--- config.mk ---
export PLATFORM = asap7
export DESIGN_NAME = fifo_stream_reader
export DESIGN_NICKNAME = d
export VERILOG_FILES = /design/src/rtl/fifo_stream_reader_pkg.sv /design/src/rtl/fifo_stream_reader_buf.sv /design/src/rtl/fifo_stream_reader.sv
export SDC_FILE = /design/constraint.sdc
export NUM_CORES = 1
export LEC_CHECK = 0
export BUFFER_PORTS_ARGS = -buffer_cell BUFx3_ASAP7_75t_R
export CAP_MARGIN = 20
export CORE_MARGIN = 1
export CORE_UTILIZATION = 40
export CORNER = WC
export CTS_BUF_LIST = BUFx2_ASAP7_75t_R
export DETAILED_ROUTE_END_ITERATION = 12
export GPL_TIMING_DRIVEN = 1
export PLACE_DENSITY = 0.69
export SLEW_MARGIN = 5
export SYNTH_ARGS = -nofsm -noshare
export SYNTH_HDL_FRONTEND = slang
export SYNTH_HIERARCHICAL = 1
export SYNTH_MINIMUM_KEEP_SIZE = 0
export SYNTH_SLANG_ARGS = --single-unit
--- constraint.sdc ---
# times in ps, capacitances in fF
create_clock -name clk_i -period 510 [get_ports clk_i]
set_input_delay 102 -clock clk_i [delete_from_list [all_inputs] [get_ports clk_i]]
set_output_delay 102 -clock clk_i [all_outputs]
set_load 5 [all_outputs]
--- src/rtl/fifo_stream_reader_pkg.sv ---
// Shared types and elaboration helpers for the FIFO read-side stream controller.
package fifo_stream_reader_pkg;

    // Controller state encoding.
    typedef enum logic [1:0] {
        ST_IDLE  = 2'd0,
        ST_RUN   = 2'd1,
        ST_DRAIN = 2'd2
    } rd_state_e;

    // Smallest width w such that 2**w >= value (0 for value <= 1).
    function automatic int unsigned clog2(input int unsigned value);
        int unsigned width;
        width = 0;
        while ((64'd1 << width) < 64'(value)) begin
            width = width + 1;
        end
        return width;
    endfunction

    // FIFO read latency the in-flight tracker is built for.
    function automatic bit rd_latency_legal(input int unsigned rd_latency);
        return (rd_latency >= 1) && (rd_latency <= 4);
    endfunction

    // Output buffer needs at least two entries to hold a word while another lands.
    function automatic bit buf_depth_legal(input int unsigned buf_depth);
        return buf_depth >= 2;
    endfunction

endpackage

--- src/rtl/fifo_stream_reader_buf.sv ---
// Circular output buffer: push at tail, pop at head, any depth >= 2.
module stream_out_buf
    import fifo_stream_reader_pkg::*;
#(
    parameter int unsigned DATA_WIDTH = 32,
    parameter int unsigned BUF_DEPTH  = 3
) (
    input  logic                             clk_i,
    input  logic                             reset_i,
    input  logic                             push_i,
    input  logic [DATA_WIDTH-1:0]            push_data_i,
    input  logic                             pop_i,
    output logic [clog2(BUF_DEPTH+1)-1:0]    count_o,
    output logic [DATA_WIDTH-1:0]            head_o
);

    localparam int unsigned PTR_W = clog2(BUF_DEPTH);
    localparam int unsigned CNT_W = clog2(BUF_DEPTH + 1);
    localparam logic [PTR_W-1:0] LAST_PTR = PTR_W'(BUF_DEPTH - 1);

    logic [DATA_WIDTH-1:0] mem_q [BUF_DEPTH];
    logic [PTR_W-1:0]      wr_ptr_q;
    logic [PTR_W-1:0]      rd_ptr_q;
    logic [CNT_W-1:0]      count_q;
    logic                  do_pop_c;

    // Pointer increment with wrap at BUF_DEPTH-1 (depth need not be a power of two).
    function automatic logic [PTR_W-1:0] next_ptr(input logic [PTR_W-1:0] ptr);
        return (ptr == LAST_PTR) ? '0 : ptr + PTR_W'(1);
    endfunction

    assign do_pop_c = pop_i && (count_q != '0);

    // Storage, pointers and occupancy; push and pop in one cycle keep the count.
    always_ff @(posedge clk_i) begin
        if (reset_i) begin
            wr_ptr_q <= '0;
            rd_ptr_q <= '0;
            count_q  <= '0;
            for (int i = 0; i < int'(BUF_DEPTH); i++) begin
                mem_q[i] <= '0;
            end
        end else begin
            if (push_i) begin
                mem_q[wr_ptr_q] <= push_data_i;
                wr_ptr_q        <= next_ptr(wr_ptr_q);
            end
            if (do_pop_c) begin
                rd_ptr_q <= next_ptr(rd_ptr_q);
            end
            case ({push_i, do_pop_c})
                2'b10:   count_q <= count_q + CNT_W'(1);
                2'b01:   count_q <= count_q - CNT_W'(1);
                default: count_q <= count_q;
            endcase
        end
    end

    assign count_o = count_q;
    // Head is blanked while empty so discarded words never reach the stream.
    assign head_o  = (count_q != '0) ? mem_q[rd_ptr_q] : '0;

    // Issue credits guarantee a free slot for every returning word.
    a_no_overflow : assert property (@(posedge clk_i) disable iff (reset_i)
        !(push_i && !do_pop_c && (count_q == CNT_W'(BUF_DEPTH))));

endmodule

--- src/rtl/fifo_stream_reader.sv ---
// Reads words from a fixed-latency synchronous FIFO and presents them as a valid/ready stream.
module fifo_stream_reader
    import fifo_stream_reader_pkg::*;
#(
    parameter int unsigned DATA_WIDTH = 32,
    parameter int unsigned RD_LATENCY = 1,
    parameter int unsigned BUF_DEPTH  = 3
) (
    input  logic                  clk_i,
    input  logic                  reset_i,
    input  logic                  enable_i,
    input  logic                  fifo_empty_i,
    output logic                  fifo_r_en_o,
    input  logic [DATA_WIDTH-1:0] fifo_data_i,
    output logic                  m_valid_o,
    output logic [DATA_WIDTH-1:0] m_data_o,
    input  logic                  m_ready_i,
    output logic                  idle_o
);

    localparam int unsigned INF_W = clog2(RD_LATENCY + 1);
    localparam int unsigned CNT_W = clog2(BUF_DEPTH + 1);
    localparam int unsigned SUM_W = clog2(BUF_DEPTH + RD_LATENCY + 1);

    if (!rd_latency_legal(RD_LATENCY)) begin : g_bad_latency
        $error("fifo_stream_reader: RD_LATENCY must be within 1..4");
    end
    if (!buf_depth_legal(BUF_DEPTH)) begin : g_bad_depth
        $error("fifo_stream_reader: BUF_DEPTH must be at least 2");
    end

    rd_state_e             state_q;
    rd_state_e             state_d;
    logic [RD_LATENCY-1:0] inflight_q;
    logic [INF_W-1:0]      inflight_cnt_c;
    logic [CNT_W-1:0]      buf_count;
    logic [SUM_W-1:0]      occupancy_c;
    logic                  push_c;
    logic                  pop_c;

    // Words already requested but not yet landed in the buffer.
    always_comb begin
        inflight_cnt_c = '0;
        for (int i = 0; i < int'(RD_LATENCY); i++) begin
            inflight_cnt_c = inflight_cnt_c + INF_W'(inflight_q[i]);
        end
    end

    // A read is only issued when a buffer slot is guaranteed for its data.
    assign occupancy_c = SUM_W'(buf_count) + SUM_W'(inflight_cnt_c);
    assign fifo_r_en_o = !reset_i && enable_i && !fifo_empty_i
                         && (occupancy_c < SUM_W'(BUF_DEPTH));

    // One bit per outstanding read; the top bit marks data present on fifo_data_i.
    always_ff @(posedge clk_i) begin
        if (reset_i) begin
            inflight_q <= '0;
        end else begin
            inflight_q <= (inflight_q << 1) | RD_LATENCY'(fifo_r_en_o);
        end
    end

    assign push_c = inflight_q[RD_LATENCY-1];
    assign pop_c  = m_valid_o && m_ready_i;

    stream_out_buf #(
        .DATA_WIDTH (DATA_WIDTH),
        .BUF_DEPTH  (BUF_DEPTH)
    ) u_out_buf (
        .clk_i       (clk_i),
        .reset_i     (reset_i),
        .push_i      (push_c),
        .push_data_i (fifo_data_i),
        .pop_i       (pop_c),
        .count_o     (buf_count),
        .head_o      (m_data_o)
    );

    assign m_valid_o = (buf_count != '0);

    // State register.
    always_ff @(posedge clk_i) begin
        if (reset_i) begin
            state_q <= ST_IDLE;
        end else begin
            state_q <= state_d;
        end
    end

    // Next-state: DRAIN lets outstanding words finish before returning to IDLE.
    always_comb begin
        state_d = state_q;
        case (state_q)
            ST_IDLE: begin
                if (enable_i) state_d = ST_RUN;
            end
            ST_RUN: begin
                if (!enable_i) state_d = ST_DRAIN;
            end
            ST_DRAIN: begin
                if (enable_i) begin
                    state_d = ST_RUN;
                end else if ((inflight_cnt_c == '0) && (buf_count == '0)) begin
                    state_d = ST_IDLE;
                end
            end
            default: state_d = ST_IDLE;
        endcase
    end

    assign idle_o = (state_q == ST_IDLE);

endmodule
==> results.sh, run 1 <==
export IMPL_status="complete, but fails checks"
export IMPL_violations="setup timing"
export IMPL_core_area_um2=239
export IMPL_worstPathMaxFanout=20
export IMPL_h_tree_depth=4
export IMPL_overflow=0
export IMPL_cts_tree="done"
export IMPL_yosys_cell_count_top_type="OA21x2"
export IMPL_die_w_um=17.6
export IMPL_hpwl_mm=1.08
export IMPL_syn_inst=732
export IMPL_drive_gt1_frac=0.492
export IMPL_yosysWarnings=33
export IMPL_place_inst=872
export IMPL_cp_required_ps=408
export IMPL_reg2reg_slack_ps=111
export IMPL_wl_m3_um=845
export IMPL_max_stage_delay_ps=132
export IMPL_crit_path_start_kind="flip-flop"
export IMPL_synth_yosys_seq_area_share=0.419
export IMPL_grt_busiest_layer="M2"
export IMPL_placedInstanceArea_um2=102
export IMPL_max_cap_violations=0
export IMPL_r2r_end="u_out_buf/mem_q[3][18]"
export IMPL_crit_path_frequent_cell="BUFx12f"
export IMPL_skew_ps=10.4
export IMPL_p_per_area_nw_per_um2=4150
export IMPL_relSlewSlack=0.261
export IMPL_crit_family="flip-flops"
export IMPL_start_util=0.406
export IMPL_gr_usage_m3=0.139
export IMPL_cp_slowest_cell="DFFHQNx3"
export IMPL_synth_cell_types=21
export IMPL_avgSynthCellArea_um2=0.132
export IMPL_setup_slack_ps=-59.7
export IMPL_cp_buffers_inverters=3
export IMPL_finalNetCount=858
export IMPL_row_count=57
export IMPL_rsz0062_at_grt="true"
export IMPL_use_m2=0.158
export IMPL_critPathCaptureType="primary output"
export IMPL_synth_largest_area_cell="DFFHQNx1"
export IMPL_drt_iter0_markers=89
export IMPL_holdCritPathClass="in -> reg"
export IMPL_ir_worst_vdd_uv=1140
export IMPL_grt_max_degree=55
export IMPL_fin_area_um2=112
export IMPL_finalHoldViolations=0
export IMPL_min_path_cells=4
export IMPL_via_per_inst=6.82
export IMPL_min_period_ps=570
export IMPL_synth_ff_type="DFFHQNx1"
export IMPL_slew_violations=0
export IMPL_syn_nets=769
export IMPL_numCtsBuffers=17
export IMPL_grt_first_pass_wirelength_mm=2.77
export IMPL_synth_top_cell_area_share=0.419
export IMPL_worstSetupPathType="reg -> out"
export IMPL_crit_chain="BUFx12f, BUFx12f, OA211x2, OA21x2, BUFx6f"
export IMPL_worst_slew_pin_slew_ps=237
export IMPL_gp_congestion=0.526
export IMPL_arrival_ps=468
export IMPL_vias=6465
export IMPL_synthToLayoutAreaGrowth_pct=15.4
export IMPL_drtAntennaViolNets=0
export IMPL_clock_sinks=139
export IMPL_cts_root_buf="BUFx2"
export IMPL_path_clk_slew_ps=60
export IMPL_setup_violations_final=32
export IMPL_io_pins=72
export IMPL_drc=0
export IMPL_first_pass_iters=4
export IMPL_num_antenna_cells=0
export IMPL_dieArea_um2=308
export IMPL_yosys_top_cells_area="DFFHQNx1 42%, OA21x2 17%, OAI21x1 12%, NAND2x1 9.1%, OA211x2 8.1%"
export IMPL_synth_seq_cells=139
export IMPL_wl_m4_um=99
export IMPL_clk_path_buf_depth=2
export IMPL_wl_m2_um=768
export IMPL_holdCritStartpoint="enable_i"
export IMPL_syn_area_um2=96.8
export IMPL_wl_mm=1.76
export IMPL_holdPathEnd="state_q[1]"
export IMPL_first_global_vias=5961
export IMPL_grtUsageTotal=0.0698
export IMPL_async_flop_share=0
export IMPL_fmax_mhz=1760
export IMPL_grtUsagem4=0.0245
export IMPL_min_period_over_period=1.12
export IMPL_power_leakage_uw=1.82
export IMPL_wl_per_cell_um=1.86
export IMPL_die_h_um=17.6
export IMPL_synth_common_cells="163 x OA21x2, 139 x DFFHQNx1, 101 x NAND2x1"
export IMPL_reg2reg_depth=6
export IMPL_io_buffers=71
export IMPL_insertion_delay_ps=126
export IMPL_r2r_start="inflight_q"
export IMPL_final_cells=948
==> worst max path at each step <==
stage                          from                    to  cells after the start
4_1_cts                   flip-flop           m_data_o[5]                      6
2_1_floorplan  u_out_buf/count_o[1]  u_out_buf/count_o[0]                      8
3_3_place_gp              flip-flop          m_data_o[24]                      4
5_1_grt                   flip-flop          m_data_o[31]                      6
3_5_place_dp              flip-flop          m_data_o[24]                      4
6_report                  flip-flop          m_data_o[31]                      5
==> per-stage QoR <==
step                       util  setup TNS (ps)  total power (uW)  worst slack [ps]  hold WS [ps]
after floorplan               -               0               317              97.7          95.3
after global placement    0.429               0               329              57.7          97.3
after detailed placement  0.429               0               329              51.5          97.3
after CTS                 0.454           -1830               465             -64.2         0.165
after global routing      0.468           -2361               478             -82.0          6.53
final                     0.468           -1689               463             -59.7          19.5
==> cells in the final DEF (no fill, tap or decap) <==
cell type,instances
INVx2,5
AOI21x1,2
BUFx5,6
AND4x2,1
BUFx12f,9
BUFx6f,30
INVx5,1
OAI21x1,97
OR2x2,2
BUFx3,54
AND2x2,3
INVx1,73
AND4x1,5
AO21x1,2
OA211x2,67
BUFx2,56
OR4x1,3
DFFHQNx3,1
INVx6,3
OR3x1,3
INVx4,7
XNOR2x2,1
OA21x2,163
DFFHQNx1,138
NAND2x1,101
XOR2x2,1
==> kinds of logic (layout without fill, tap and decap cells) <==
group	after synthesis	in the layout	share of synthesized area
compound gates	331	331	0.374
xor+xnor	2	2	0.00331
buf+inv	142	244	0.0958
flops	139	139	0.419
simple gates	118	118	0.108
==> power breakdown <==
part           internal [uW]  switching [uW]
sequential               262            6.69
clock                   40.7            99.4
combinational           29.0            23.7
==> sequential cells by signal (all words and copies together) (netlist names), named ones only <==
register            count
inflight_q              1
u_out_buf/wr_ptr_q      2
u_out_buf/count_o       2
state_q                 2
u_out_buf/mem_q       128
u_out_buf/rd_ptr_q      2
==> metal layers <==
metal / part of all wire / vias up
M1: - / 2662
M2: 0.44 / 3519
M3: 0.48 / 226
M4: 0.056 / 58
M5: 0.028 / 0
M6: 0 / 0
M7: 0 / -
==> timing repair <==
action                     CTS  global route
resized for setup           31            62
setup buffers                3             3
hold endpoints to repair    94            28
cloned                       0             4
setup endpoints to repair   32            33
pin swaps                    1             3
hold buffers                27             7
==> worst min-delay path, cell delays in order <==
cell and delay, ps:
BUFx2 19, BUFx3 24, INVx1 10, AND4x2 23
==> layout make-up <==
cell class	instances	area [um^2]
flip-flops and latches	139	40.6
clock inverters	13	1.18
fillers	1212	127
repair buffers	136	14.9
multi-input cells	451	47.0
well taps	114	3.32
inverters	76	3.37
clock buffers	19	1.39
No activity file was read; power rests on OpenSTA's default activity.
==> run 2: changes to the inputs <==
--- a/config.mk
+++ b/config.mk
@@ -8,12 +8,12 @@
 export BUFFER_PORTS_ARGS = -buffer_cell BUFx3_ASAP7_75t_R
 export CAP_MARGIN = 20
 export CORE_MARGIN = 1
-export CORE_UTILIZATION = 40
+export CORE_UTILIZATION = 25
 export CORNER = WC
 export CTS_BUF_LIST = BUFx2_ASAP7_75t_R
 export DETAILED_ROUTE_END_ITERATION = 12
 export GPL_TIMING_DRIVEN = 1
-export PLACE_DENSITY = 0.69
+export PLACE_DENSITY = 0.51
 export SLEW_MARGIN = 5
 export SYNTH_ARGS = -nofsm -noshare
 export SYNTH_HDL_FRONTEND = slang
==> run 2 against run 1 <==
Against the previous run:
- largest cell class unchanged
- flip-flop and latch count stayed put
- sequential power hardly changed
- clock-buffer cell count is the same
- critical path depth unchanged
- global-route usage fell by 1.7 points
- die area grew 52%
- final cell count rose by 5.8%
- the flow still finishes with violations (setup timing)
- total power decreased by 0.57%
- fmax down 0.68%
- non-clock buffer count is 25 higher
- setup slack worse by 3.9 ps
- routed wire length is 12% higher
==> results.sh, run 2 (synthesized netlist as in run 1, its figures left out) <==
export IMPL_core_area_um2=381
export IMPL_worstSetupPathType="reg -> out"
export IMPL_wl_per_cell_um=1.96
export IMPL_wl_mm=1.97
export IMPL_holdCritPathClass="in -> reg"
export IMPL_multi_input_area_um2=47.3
export IMPL_critPathCaptureType="primary output"
export IMPL_slew_violations=0
export IMPL_cp_slowest_cell="DFFHQNx3"
export IMPL_skew_ps=11.4
export IMPL_largest_register_ffs=128
export IMPL_placedInstanceArea_um2=103
export IMPL_h_tree_depth=4
export IMPL_reg2reg_slack_ps=78
export IMPL_finalHoldViolations=0
export IMPL_relSlewSlack=0.227
export IMPL_power_leakage_uw=1.83
export IMPL_violations="setup timing"
export IMPL_numCtsBuffers=17
export IMPL_row_count=72
export IMPL_holdPathEnd="u_out_buf/mem_q[1][13]"
export IMPL_clk_path_buf_depth=2
export IMPL_reg2reg_depth=6
export IMPL_min_path_cells=3
export IMPL_fin_area_um2=114
export IMPL_regMostFlops="u_out_buf/mem_q"
export IMPL_first_pass_iters=4
export IMPL_worst_slew_pin_slew_ps=247
export IMPL_crit_path_frequent_cell="BUFx12f"
export IMPL_drc=0
export IMPL_hpwl_mm=1.26
export IMPL_drt_iter0_markers=83
export IMPL_synthToLayoutAreaGrowth_pct=17.9
export IMPL_finalNetCount=883
export IMPL_first_global_vias=5979
export IMPL_wl_m3_um=967
export IMPL_cp_required_ps=408
export IMPL_holdCritStartpoint="fifo_data_i[13]"
export IMPL_start_util=0.254
export IMPL_insertion_delay_ps=135
export IMPL_die_w_um=21.7
export IMPL_final_core_util=0.299
export IMPL_max_cap_violations=0
export IMPL_dieArea_um2=470
export IMPL_fillers=1751
export IMPL_io_buffers=71
export IMPL_worstPathMaxFanout=30
export IMPL_final_cell_mix="163 x OA21x2, 138 x DFFHQNx1, 97 x OAI21x1"
export IMPL_overflow=0
export IMPL_r2r_start="inflight_q"
export IMPL_min_period_ps=574
export IMPL_grt_max_degree=65
export IMPL_cts_tree="done"
export IMPL_drtAntennaViolNets=0
export IMPL_max_stage_delay_ps=123
export IMPL_wl_m2_um=848
export IMPL_status="complete, but fails checks"
export IMPL_path_clk_slew_ps=57
export IMPL_die_h_um=21.7
export IMPL_num_antenna_cells=0
export IMPL_wl_m4_um=95
export IMPL_ir_worst_vdd_uv=940
export IMPL_topRoutingLayerUsed="M5"
export IMPL_fmax_mhz=1740
export IMPL_setup_violations_final=32
export IMPL_min_period_over_period=1.12
export IMPL_drive_gt1_frac=0.515
export IMPL_arrival_ps=472
export IMPL_clock_sinks=139
export IMPL_place_ws_ps=60.3
export IMPL_grt_first_pass_wirelength_mm=3.09
export IMPL_regArea_um2=40.6
export IMPL_rsz0062_at_grt="true"
export IMPL_mostFrequentLayoutCell="OA21x2"
export IMPL_crit_chain="BUFx12f, BUFx12f, OA211x2, OA21x2, BUFx6f"
export IMPL_via_per_inst=6.42
export IMPL_cts_root_buf="BUFx2"
export IMPL_gp_congestion=0.514
export IMPL_crit_path_start_kind="flip-flop"
export IMPL_power_uw=460
export IMPL_vias=6437
export IMPL_p_per_area_nw_per_um2=4040
export IMPL_setup_slack_ps=-63.6
export IMPL_r2r_end="u_out_buf/mem_q[2][15]"
export IMPL_grtUsageTotal=0.0526
export IMPL_io_pins=72
==> run 2: cell count changes in the layout (fill, tap and decap cells not counted) <==
cell | before | now
BUFx6f | 30 | 35
INVx1 | 73 | 72
INVx6 | 3 | 0
INVx5 | 1 | 2
BUFx12f | 9 | 6
BUFx5 | 6 | 4
INVx2 | 5 | 8
BUFx2 | 56 | 90
NAND2x1 | 101 | 95
INVx4 | 7 | 2
NAND2x2 | 0 | 6
BUFx3 | 54 | 45
INVx3 | 0 | 5
==> run 2: per-stage QoR <==
stage          cells  hold WS, ps  setup TNS (ps)
2_1_floorplan    732         95.3               0
3_3_place_gp     901         97.8               0
3_5_place_dp     901         97.1               0
4_1_cts          972         5.21           -2298
5_1_grt         1003        0.188           -3020
6_report        1003         24.5           -1864
==> run 2: worst max path at each step <==
stage                           end  slack, ps  depth (start not counted)                  from
2_1_floorplan  u_out_buf/count_o[0]         98                          8  u_out_buf/count_o[1]
3_3_place_gp            m_data_o[0]         64                          5             flip-flop
3_5_place_dp            m_data_o[4]         60                          4             flip-flop
4_1_cts                 m_data_o[9]        -77                          5             flip-flop
5_1_grt                m_data_o[26]       -100                          6             flip-flop
6_report               m_data_o[26]        -64                          5             flip-flop
==> run 2: repair_timing <==
item                       4_1_cts  5_1_grt
hold buffers                    37       27
setup buffers                    2        4
gates resized for setup         81       10
setup endpoints to repair       33       34
hold endpoints to repair       131       99
pin swaps                       11        3
==> run 2: report_power, final <==
| part | total (uW) | internal (uW) | switching, uW |
|---|---|---|---|
| combinational | 57.8 | 31.6 | 24.8 |
| sequential | 269 | 262 | 6.82 |
| clock | 134 | 37.5 | 96.3 |
| total | 460 | 331 | 128 |
==> run 2: worst max-delay path: cells and delay by family (launching register included) <==
family,cells,cell delay (ps)
AO/OA/AOI/OAI,2,95
buffers and inverters,3,109
flip-flops,1,123
==> run 2: routing by layer <==
| layer | vias up | global-route usage |
|---|---|---|
| M1 | 2712 | - |
| M2 | 3497 | 0.114 |
| M3 | 170 | 0.104 |
| M4 | 58 | 0.0217 |
| M5 | 0 | 0.0165 |
| M6 | 0 | 0 |
| M7 | - | 0 |
==> run 2: final cells by class <==
type,instances,share of cell area
multi-input combinational,451,0.415
tap,144,0.0368
inverter,76,0.0300
clock buffer,19,0.0121
clock inverter,13,0.00818
timing repair buffer,161,0.143
sequential,139,0.356
==> run 3: changes to the inputs <==
--- a/config.mk
+++ b/config.mk
@@ -14,6 +14,7 @@
 export DETAILED_ROUTE_END_ITERATION = 12
 export GPL_TIMING_DRIVEN = 1
 export PLACE_DENSITY = 0.51
+export REMOVE_ABC_BUFFERS = 1
 export SLEW_MARGIN = 5
 export SYNTH_ARGS = -nofsm -noshare
 export SYNTH_HDL_FRONTEND = slang
==> run 3 against run 2 <==
Against the previous run:
- the flow still finishes with violations (setup timing)
- final area rose by 0.26%
- first-iteration DRC count up 31%
- global-route usage is 0.22 points higher
- sequential power about the same
- critical path depth unchanged
- fmax fell by 1.0%
- combinational power is 1% lower
- largest cell class unchanged
==> results.sh, run 3 (synthesized netlist as in run 1, its figures left out) <==
export IMPL_power_leakage_uw=1.83
export IMPL_wl_per_cell_um=2.09
export IMPL_place_ws_ps=48.6
export IMPL_cp_slowest_cell="DFFHQNx3"
export IMPL_relSlewSlack=0.263
export IMPL_num_antenna_cells=0
export IMPL_setup_slack_ps=-69.5
export IMPL_hpwl_mm=1.24
export IMPL_setup_violations_final=32
export IMPL_via_per_inst=6.57
export IMPL_tns_ps=-2061
export IMPL_mostFrequentLayoutCell="OA21x2"
export IMPL_min_period_over_period=1.14
export IMPL_grt_first_pass_wirelength_mm=3.20
export IMPL_min_period_ps=579
export IMPL_start_util=0.254
export IMPL_drive_gt1_frac=0.507
export IMPL_min_path_cells=3
export IMPL_max_stage_delay_ps=127
export IMPL_reg2reg_slack_ps=87
export IMPL_drt_iter0_markers=109
export IMPL_ir_worst_vdd_uv=1160
export IMPL_wl_mm=2.08
export IMPL_regMostFlops="u_out_buf/mem_q"
export IMPL_grt_max_degree=53
export IMPL_clock_sinks=139
export IMPL_fillers=1757
export IMPL_arrival_ps=477
export IMPL_cts_tree="done"
export IMPL_placedInstanceArea_um2=103
export IMPL_first_pass_iters=5
export IMPL_h_tree_depth=4
export IMPL_path_clk_slew_ps=66
export IMPL_finalNetCount=878
export IMPL_core_area_um2=381
export IMPL_hold_slack_ps=21.0
export IMPL_skew_ps=10.8
export IMPL_cp_required_ps=408
export IMPL_drtAntennaViolNets=0
export IMPL_gp_congestion=0.516
export IMPL_fmax_mhz=1730
export IMPL_crit_family="flip-flops"
export IMPL_cts_root_buf="BUFx2"
export IMPL_crit_chain="BUFx6f, BUFx4f, OA211x2, OA21x2, BUFx6f"
export IMPL_power_uw=476
export IMPL_vias=6552
export IMPL_io_buffers=71
export IMPL_critPathCaptureType="primary output"
export IMPL_first_global_vias=6105
export IMPL_numCtsBuffers=17
export IMPL_p_per_area_nw_per_um2=4160
export IMPL_status="complete, but fails checks"
export IMPL_insertion_delay_ps=135
export IMPL_synthToLayoutAreaGrowth_pct=18.2
export IMPL_rsz0062_at_grt="true"
export IMPL_die_h_um=21.7
export IMPL_row_count=72
export IMPL_die_w_um=21.7
export IMPL_overflow=0
export IMPL_slew_violations=0
export IMPL_fin_area_um2=114
export IMPL_largest_register_ffs=128
export IMPL_dieArea_um2=470
export IMPL_crit_cells=5
export IMPL_max_cap_violations=0
export IMPL_io_pins=72
export IMPL_reg2reg_depth=6
export IMPL_violations="setup timing"
export IMPL_holdCritPathClass="in -> reg"
export IMPL_worst_slew_pin_slew_ps=236
export IMPL_final_cell_mix="163 x OA21x2, 137 x DFFHQNx1, 100 x NAND2x1"
export IMPL_drc=0
export IMPL_crit_path_frequent_cell="BUFx6f"
export IMPL_worstPathMaxFanout=12
export IMPL_clk_path_buf_depth=2
export IMPL_finalHoldViolations=0
export IMPL_crit_path_start_kind="flip-flop"
export IMPL_cp_buffers_inverters=3
export IMPL_grtUsageTotal=0.0548
export IMPL_worstSetupPathType="reg -> out"
## run 3: cell types whose count changed in the layout (fill, tap and decap cells not counted), moves of 2 or more
| cell | delta |
|---|---|
| BUFx2 | -10 |
| BUFx6f | +2 |
| CKINVDCx5p33 | +2 |
| INVx2 | -4 |
| INVx3 | -4 |
| INVx4 | +4 |
| INVx5 | +3 |
| NAND2x1 | +5 |
| NAND2x2 | -5 |
## run 3: path summary, 6_finish.rpt
kind                            end             startpoint
min reg2reg   u_out_buf/mem_q[3][6]  u_out_buf/mem_q[3][6]
max reg2reg  u_out_buf/mem_q[3][10]             inflight_q
max                    m_data_o[15]              flip-flop
min          u_out_buf/mem_q[0][21]        fifo_data_i[21]
## run 3: timing repair
action / CTS / global route
gates resized for setup: 92 / 2
gates cloned: 3 / 1
hold buffers: 36 / 23
hold endpoints to repair: 131 / 64
setup buffers: 5 / 0
pin swaps: 3 / 1
endpoints found under the setup margin: 33 / 33
## run 3: layout make-up
cell class	instances	area, um^2	area share
Clock inverter	15	1.85	0.0162
Clock buffer	17	1.24	0.0108
Tap cell	144	4.20	0.0367
Timing Repair Buffer	156	16.1	0.141
Multi-Input combinational cell	451	47.0	0.411
Inverter	76	3.40	0.0297
Sequential cell	139	40.6	0.355
## run 3: metal layers
layer	global-route usage	wire length (um)	up-vias
M5	0.0183	61	0
M6	0	0	0
M4	0.0188	102	59
M7	0	0	-
M2	0.132	991	3609
M1	-	-	2702
M3	0.0998	925	182
## run 3: stage by stage
step,util,instances
4_1_cts,0.295,974
3_5_place_dp,0.271,898
6_report,0.300,998
3_3_place_gp,0.271,898
2_1_floorplan,-,666
5_1_grt,0.300,998
## run 3: power breakdown
part | leakage [uW] | internal (uW) | switching, uW
Combinational | 1.41 | 31.0 | 24.6
Clock | 0.0400 | 41.6 | 108
Sequential | 0.383 | 262 | 6.72
Total | 1.83 | 334 | 140
## run 3: worst reg2reg max path: cells and delay by family (launching register included)
kind / cells / stage delay, ps
AO/OA/AOI/OAI: 1 / 38
buffers and inverters: 3 / 163
flip-flops: 1 / 92
AND/OR/NAND/NOR: 2 / 109
